**src/rtl/core_cfu_pkg.sv**
```systemverilog
// Shared encodings for the execute-stage control flow unit: result ops, trap causes,
// one-hot cfu_op bit positions and FSM states.
package core_cfu_pkg;

    localparam logic [2:0] CFU_OP_NOP    = 3'd0;
    localparam logic [2:0] CFU_OP_TAKEN  = 3'd1;
    localparam logic [2:0] CFU_OP_IGNORE = 3'd2;
    localparam logic [2:0] CFU_OP_TRAP   = 3'd3;
    localparam logic [2:0] CFU_OP_MRET   = 3'd4;
    localparam logic [2:0] CFU_OP_WFI    = 3'd5;

    localparam logic [6:0] TRAP_IALIGN  = 7'd0;
    localparam logic [6:0] TRAP_IACCESS = 7'd1;
    localparam logic [6:0] TRAP_BREAKPT = 7'd3;
    localparam logic [6:0] TRAP_ECALLM  = 7'd11;

    localparam int OP_BEQ   = 0;
    localparam int OP_BNE   = 1;
    localparam int OP_BLT   = 2;
    localparam int OP_BGE   = 3;
    localparam int OP_BLTU  = 4;
    localparam int OP_BGEU  = 5;
    localparam int OP_J     = 6;
    localparam int OP_JAL   = 7;
    localparam int OP_JALR  = 8;
    localparam int OP_EBRK  = 9;
    localparam int OP_ECALL = 10;
    localparam int OP_MRET  = 11;
    localparam int OP_WFI   = 12;
    localparam int OP_CNT   = 13;

    typedef enum logic [1:0] {
        ST_IDLE     = 2'd0,
        ST_REQ      = 2'd1,
        ST_DONE     = 2'd2,
        ST_WFI_WAIT = 2'd3
    } cfu_state_e;

endpackage

```
**src/rtl/core_cfu_target.sv**
```systemverilog
// Combinational branch/jump target with alignment and physical-range checks; zero latency,
// no flow control.
module core_cfu_target #(
    parameter int XLEN    = 64,
    parameter int PADDR_W = 39,
    parameter int IALIGN  = 16
) (
    input  logic            is_jalr,
    input  logic [XLEN-1:0] pc,
    input  logic [XLEN-1:0] rs1,
    input  logic [XLEN-1:0] offset,
    output logic [XLEN-1:0] target,
    output logic            misaligned,
    output logic            non_existent
);

    logic [XLEN-1:0] base;
    logic [XLEN-1:0] sum;

    assign base   = is_jalr ? rs1 : pc;
    assign sum    = base + offset;
    // jalr always clears bit 0 of the computed address
    assign target = {sum[XLEN-1:1], sum[0] & ~is_jalr};

    if (IALIGN == 32) begin : g_align32
        assign misaligned = |target[1:0];
    end else begin : g_align16
        assign misaligned = target[0];
    end

    if (PADDR_W < XLEN) begin : g_paddr_chk
        assign non_existent = |target[XLEN-1:PADDR_W];
    end else begin : g_paddr_full
        assign non_existent = 1'b0;
    end

endmodule

```
**src/rtl/core_pipe_exec_cfu_v2.sv**
```systemverilog
// Execute-stage control flow unit: resolves branches/jumps/traps and owns the fetch redirect handshake
// (cf_valid held with a stable target until cf_ack). Optional branch prediction via CORE_CFU_BPRED_EN.
module core_pipe_exec_cfu_v2
    import core_cfu_pkg::*;
#(
    parameter int XLEN     = 64,
    parameter int PADDR_W  = 39,
    parameter int IALIGN   = 16,
    parameter int CFU_OP_W = 3
) (
    input  logic                g_clk,
    input  logic                g_reset,
    input  logic                new_instr,
    input  logic                valid,
    input  logic                irq_pending,
    input  logic                cmp_eq,
    input  logic                cmp_lt,
    input  logic                cmp_ltu,
    input  logic [XLEN-1:0]     pc,
    input  logic [XLEN-1:0]     npc,
    input  logic [XLEN-1:0]     rs1,
    input  logic [XLEN-1:0]     offset,
    input  logic [OP_CNT-1:0]   cfu_op,
    output logic                cf_valid,
    input  logic                cf_ack,
    output logic [XLEN-1:0]     cf_target,
    output logic [XLEN-1:0]     new_pc,
    output logic [CFU_OP_W-1:0] new_op,
    output logic                rd_wen,
    output logic [XLEN-1:0]     rd_wdata,
    output logic                trap_raise,
    output logic [6:0]          trap_cause,
    output logic                finished
`ifdef CORE_CFU_BPRED_EN
    ,
    input  logic                pred_taken,
    input  logic [XLEN-1:0]     pred_target,
    output logic                mispredict
`endif
);

    logic [XLEN-1:0] target;
    logic            misaligned;
    logic            non_existent;

    core_cfu_target #(
        .XLEN    (XLEN),
        .PADDR_W (PADDR_W),
        .IALIGN  (IALIGN)
    ) u_target (
        .is_jalr      (cfu_op[OP_JALR]),
        .pc           (pc),
        .rs1          (rs1),
        .offset       (offset),
        .target       (target),
        .misaligned   (misaligned),
        .non_existent (non_existent)
    );

    logic            is_cond;
    logic            cond_taken;
    logic            is_jump;
    logic            eligible;
    logic            addr_trap;
    logic            taken;
    logic            trap;
    logic            wfi_op;
    logic            req;
    logic [XLEN-1:0] req_target;

    cfu_state_e      state_q;
    cfu_state_e      state_d;
    logic [XLEN-1:0] tgt_q;

    assign is_cond    = |cfu_op[OP_BGEU:OP_BEQ];
    assign cond_taken = (cfu_op[OP_BEQ]  &  cmp_eq)  | (cfu_op[OP_BNE]  & ~cmp_eq)
                      | (cfu_op[OP_BLT]  &  cmp_lt)  | (cfu_op[OP_BGE]  & ~cmp_lt)
                      | (cfu_op[OP_BLTU] &  cmp_ltu) | (cfu_op[OP_BGEU] & ~cmp_ltu);
    assign is_jump    = cfu_op[OP_J] | cfu_op[OP_JAL] | cfu_op[OP_JALR];
    assign eligible   = is_jump | cond_taken;
    assign addr_trap  = eligible & (misaligned | non_existent);
    assign taken      = eligible & ~addr_trap;
    assign trap       = valid & (cfu_op[OP_EBRK] | cfu_op[OP_ECALL] | addr_trap);
    assign wfi_op     = valid & cfu_op[OP_WFI] & ~trap;

    assign trap_raise = ~g_reset & trap;
    assign rd_wen     = ~g_reset & valid & ~trap & (cfu_op[OP_JAL] | cfu_op[OP_JALR]);
    assign rd_wdata   = npc;
    assign new_pc     = taken ? target : npc;

`ifdef CORE_CFU_BPRED_EN
    // Only a wrong prediction redirects fetch; a predicted-taken fall-through goes back to npc.
    assign mispredict = valid & ~trap & (is_cond | is_jump)
                      & ((taken != pred_taken) | (taken & (target != pred_target)));
    assign req        = mispredict;
    assign req_target = taken ? target : npc;
`else
    assign req        = valid & ~trap & taken;
    assign req_target = target;
`endif

    always_comb begin
        trap_cause = TRAP_IALIGN;
        if (addr_trap && non_existent) begin
            trap_cause = TRAP_IACCESS;
        end else if (cfu_op[OP_ECALL]) begin
            trap_cause = TRAP_ECALLM;
        end else if (cfu_op[OP_EBRK]) begin
            trap_cause = TRAP_BREAKPT;
        end
    end

    always_comb begin
        new_op = CFU_OP_W'(CFU_OP_NOP);
        if (trap) begin
            new_op = CFU_OP_W'(CFU_OP_TRAP);
        end else if (cfu_op[OP_MRET]) begin
            new_op = CFU_OP_W'(CFU_OP_MRET);
        end else if (cfu_op[OP_WFI]) begin
            new_op = CFU_OP_W'(CFU_OP_WFI);
        end else if (taken) begin
            new_op = CFU_OP_W'(CFU_OP_TAKEN);
        end else if (is_cond) begin
            new_op = CFU_OP_W'(CFU_OP_IGNORE);
        end
    end

    always_ff @(posedge g_clk) begin
        if (g_reset) begin
            state_q <= ST_IDLE;
            tgt_q   <= '0;
        end else begin
            state_q <= state_d;
            if (state_q == ST_IDLE && req) begin
                tgt_q <= req_target;
            end
        end
    end

    always_comb begin
        state_d = state_q;
        case (state_q)
            ST_IDLE: begin
                if (req) begin
                    state_d = cf_ack ? ST_DONE : ST_REQ;
                end else if (wfi_op) begin
                    state_d = irq_pending ? ST_DONE : ST_WFI_WAIT;
                end
            end
            ST_REQ:      if (cf_ack)      state_d = ST_DONE;
            ST_WFI_WAIT: if (irq_pending) state_d = ST_DONE;
            ST_DONE:     state_d = ST_DONE;
            default:     state_d = ST_IDLE;
        endcase
        // A new instruction always restarts the unit, aborting any pending request.
        if (new_instr) begin
            state_d = ST_IDLE;
        end
    end

    always_comb begin
        cf_valid  = 1'b0;
        cf_target = tgt_q;
        finished  = 1'b0;
        if (!g_reset) begin
            case (state_q)
                ST_IDLE: begin
                    cf_valid  = req;
                    cf_target = req_target;
                    if (req) begin
                        finished = cf_ack;
                    end else if (wfi_op) begin
                        finished = irq_pending;
                    end else begin
                        finished = valid;
                    end
                end
                ST_REQ: begin
                    cf_valid = ~trap;
                    finished = trap | cf_ack;
                end
                ST_DONE: finished = 1'b1;
                default: finished = 1'b0;
            endcase
        end
    end

endmodule

```
**config.mk**
```make
export PLATFORM = ihp-sg13g2
export DESIGN_NAME = core_pipe_exec_cfu_v2
export DESIGN_NICKNAME = d
export VERILOG_FILES = /design/src/rtl/core_cfu_pkg.sv /design/src/rtl/core_cfu_target.sv /design/src/rtl/core_pipe_exec_cfu_v2.sv
export SDC_FILE = /design/constraint.sdc
export NUM_CORES = 1
export LEC_CHECK = 0
export BUFFER_PORTS_ARGS = -buffer_cell sg13g2_buf_2
export CAP_MARGIN = 20
export CORE_MARGIN = 24
export CORE_UTILIZATION = 30
export DETAILED_ROUTE_END_ITERATION = 16
export PLACE_DENSITY = 0.5
export SLEW_MARGIN = 30
export SYNTH_ARGS = -nofsm -noshare
export SYNTH_HDL_FRONTEND = slang
export SYNTH_SLANG_ARGS = --single-unit
```
**constraint.sdc**
```tcl
create_clock -name g_clk -period 4.1 [get_ports g_clk]
set_input_delay 0.41 -clock g_clk [delete_from_list [all_inputs] [get_ports g_clk]]
set_output_delay 0.41 -clock g_clk [all_outputs]
set_load 0.01 [all_outputs]
```
==> run_results.csv <==
group,metric,value,unit
yosys,synth_area_leaders,"dfrbpq_1 16%, mux2_1 13%, buf_1 7.4%",
finish,layout.cell_area.non_filler,25400,um2
clock_tree,clk_pin_slew,0.03,ns
worst_setup_path,path_cells,"buf_16 > buf_8 > buf_4 > mux2_1 > xnor2_1 > or4_1 > nor4_2 > buf_1 > and4_1 > a21oi_2 > o21ai_1 > mux2_2 > a221oi_1 > buf_2 > nand4_1 > buf_4 > nor3_2 > buf_8 > buf_8 > buf_16 > mux2_1 > buf_2",
pwr,p_sw,947,uW
sta,hold_viol,0,
floorplan,start_util,30.7,%
global_route,antenna_found_initial,0,
finish,fill_cells,4449,
pwr,power.internal,1980,uW
pwr,power_density,115,nW/um2
clock_tree,cts_root_buf,"buf_8",
yosys,synth.distinct_cells,41,
floorplan,io_pins,484,
sta,fin_crit,3.86,ns
outcome,status,"finished, violations left",
pwr,leakagePower,2.62,uW
drt,via_per_inst,5.71,
drt,drcViolationCount,0,
pwr,p_clk_share,29.4,%
placed_design,placed_cell_area,24000,um2
sta,setup_slack,0.238,ns
worst_setup_path,start_kind,"input pin",
placed_design,hpwl,58200,um
drt,wl_metal4,1400,um
yosys,synth-main-ff-cell,"dfrbpq_1",
drt,wl_metal3,31200,um
finish,area_delta_synth_final,26.2,%
job,maxCapViolations,0,
global_route,grt_max_degree,17,
clock_tree,cts.sinks,66,
sta,worst_pin_slew,0.413,ns
drt,wire_per_inst,30.0,um
worst_setup_path,crit_type,"input pin to primary output",
worst_setup_path,arrival,3.45,ns
floorplan,die_area,94100,um2
worst_setup_path,end_kind,"primary output",
drt,routed-via-count,12600,
drt,routed_wl,66100,um
clock_tree,cts_made_buffers,17,
placed_design,gp_congestion,0.628,
pwr,irDropWorstVdd,0.00268,V
clock_tree,clkLatencyLatePin,0.30,ns
placed_design,place_ws,-0.183,ns
yosys,seq_area_frac_synth,16.1,%
sta,min_period_over_period,94.2,%
worst_setup_path,cp_max_fo,8,
finish,nets,2473,
worst_setup_path,rrSetupSlack,2.59,ns
yosys,syn_inst,1677,
sta,max_slew_margin,83.5,%
worst_setup_path,slowest_delay,0.24,ns
global_route,grt_usage,8.83,%
yosys,synthTopCellsByCount,"205 x buf_1, 155 x nand2_1, 146 x mux2_1",
yosys,yosys_warnings,1,
finish,utilization,38.7,%
floorplan,die_w,307,um
outcome,violations,"max-fanout violations",
yosys,yosysMostFrequentCell,"buf_1",
sta,slew_violations,0,
floorplan,die_y,307,um
placed_design,numPortBuffers,479,
drt,wl_metal2,33500,um
worst_setup_path,worst_path_most_repeated_cell,"buf_8",
sta,max_freq,259,MHz
drt,drtIter0Drc,728,
global_route,grt_pass1_wl,94700,um
clock_tree,hold_buffers,0,
pwr,swShare,32.3,%
pwr,seq_power_share,29.8,%
drt,drt_pass1_iterations,5,
sta,setup_tns,0,ns
pwr,total_power,2930,uW
clock_tree,htreeDepth,4,
finish,multi_input_area,13800,um2
global_route,grt_pass1_vias,13000,
clock_tree,cts_max_path_buffers,2,
floorplan,num_rows,67,
worst_setup_path,crit_required,3.69,ns
drt,antenna_left,0,
sta,drv_fanout,1,
floorplan,core,65500,um2
yosys,avgSynthCellArea,12.0,um2
yosys,synth-seq-cells,66,
global_route,gr-total-overflow,0,
worst_hold_path,min_path_type,"flop to flop",
floorplan,nWellTaps,0,
finish,diodes,0,
yosys,netlist_area,20100,um2
finish,drive_above_1_share,26.5,%
sta,finalSetupViolCount,0,
clock_tree,cts_tree,"built",
pwr,power_frac_comb,40.9,%
yosys,netlist.area_leader.share,16.1,%
sta,finClkSkew,0.00472,ns
finish,regArea,3230,um2
yosys,yosysTopAreaCell,"dfrbpq_1",
worst_setup_path,crit_slowest_cell,"or4_1",
power by group through the flow:
stage | clock [uW] | combinational (uW) | sequential [uW]
after CTS | 881 | 1190 | 871
after global placement | 0 | 1160 | 879
after floorplan | 0 | 731 | 879
after global routing | 910 | 1320 | 871
after detailed placement | 0 | 1160 | 879
final | 859 | 1200 | 872
sequential cells by signal, summed over array words and instances, names as in the netlist:
name	count
state_q	2
tgt_q	64
cell type report:
type / instances / share of cell area (%)
clock buffer: 17 / 2.95
clock inverter: 14 / 0.300
inverter: 72 / 1.55
multi-input combinational: 1251 / 54.3
sequential: 66 / 12.7
tie: 70 / 2.00
timing repair buffer: 717 / 26.1
worst paths after layout:
| kind | startpoint | to | cells past startpoint |
|---|---|---|---|
| setup / recovery | cfu_op[8] | new_pc[3] | 22 |
| hold / removal | tgt_q[58] | tgt_q[58] | 1 |
| setup reg to reg | state_q[1] | tgt_q[30] | 9 |
| hold reg to reg | tgt_q[58] | tgt_q[58] | 1 |
layout by cell type (no fill, tap or decap), drive strengths merged, types with 21 or more instances in the layout:
cell,n
a21o,42
a221oi,25
nor3,48
or2,25
nand2,156
nor2,86
nand2b,56
mux2,147
nor4,21
and2,60
a22oi,33
inv,86
dfrbpq,66
xnor2,93
xor2,24
tiehi,66
o21ai,140
buf,734
nor2b,44
nand3,47
a21oi,126
metal layers:
metal,global-route usage [%],vias up,share of wire (%)
Metal1,-,6610,-
Metal2,20.6,5761,51
Metal3,15.2,222,47
Metal4,0,2,2.1
Metal5,0,-,0.0045
cell families after synthesis:
kind of cell,share of synthesized area (%)
and+or+nand+nor,28.2
AOI/OAI and AO/OA,18.3
buffers and inverters,15.6
muxes,13.3
xor gates and xnor gates,8.45
DFF,16.1
other,0.0722
critical path, delay by kind of cell:
kind	cells	cell delay (ns)
buffers and inverters	10	1.01
muxes	3	0.58
xor gates and xnor gates	1	0.15
and+or+nand+nor	5	0.89
AOI/OAI and AO/OA	3	0.40
what timing repair did:
item                       CTS  global route
hold endpoints to repair     0             0
resized for setup            7            31
setup endpoints to repair   69            78
pin swaps                    9            29
setup buffers               24            21
through the flow:
step	hold slack (ns)	std cells
floorplan	0.254	1745
detailed placement	0.265	2131
global route	0.278	2207
finish	0.269	2207
CTS	0.274	2186
global placement	0.264	2130
Note: power is estimated with default switching activity, not from simulation.
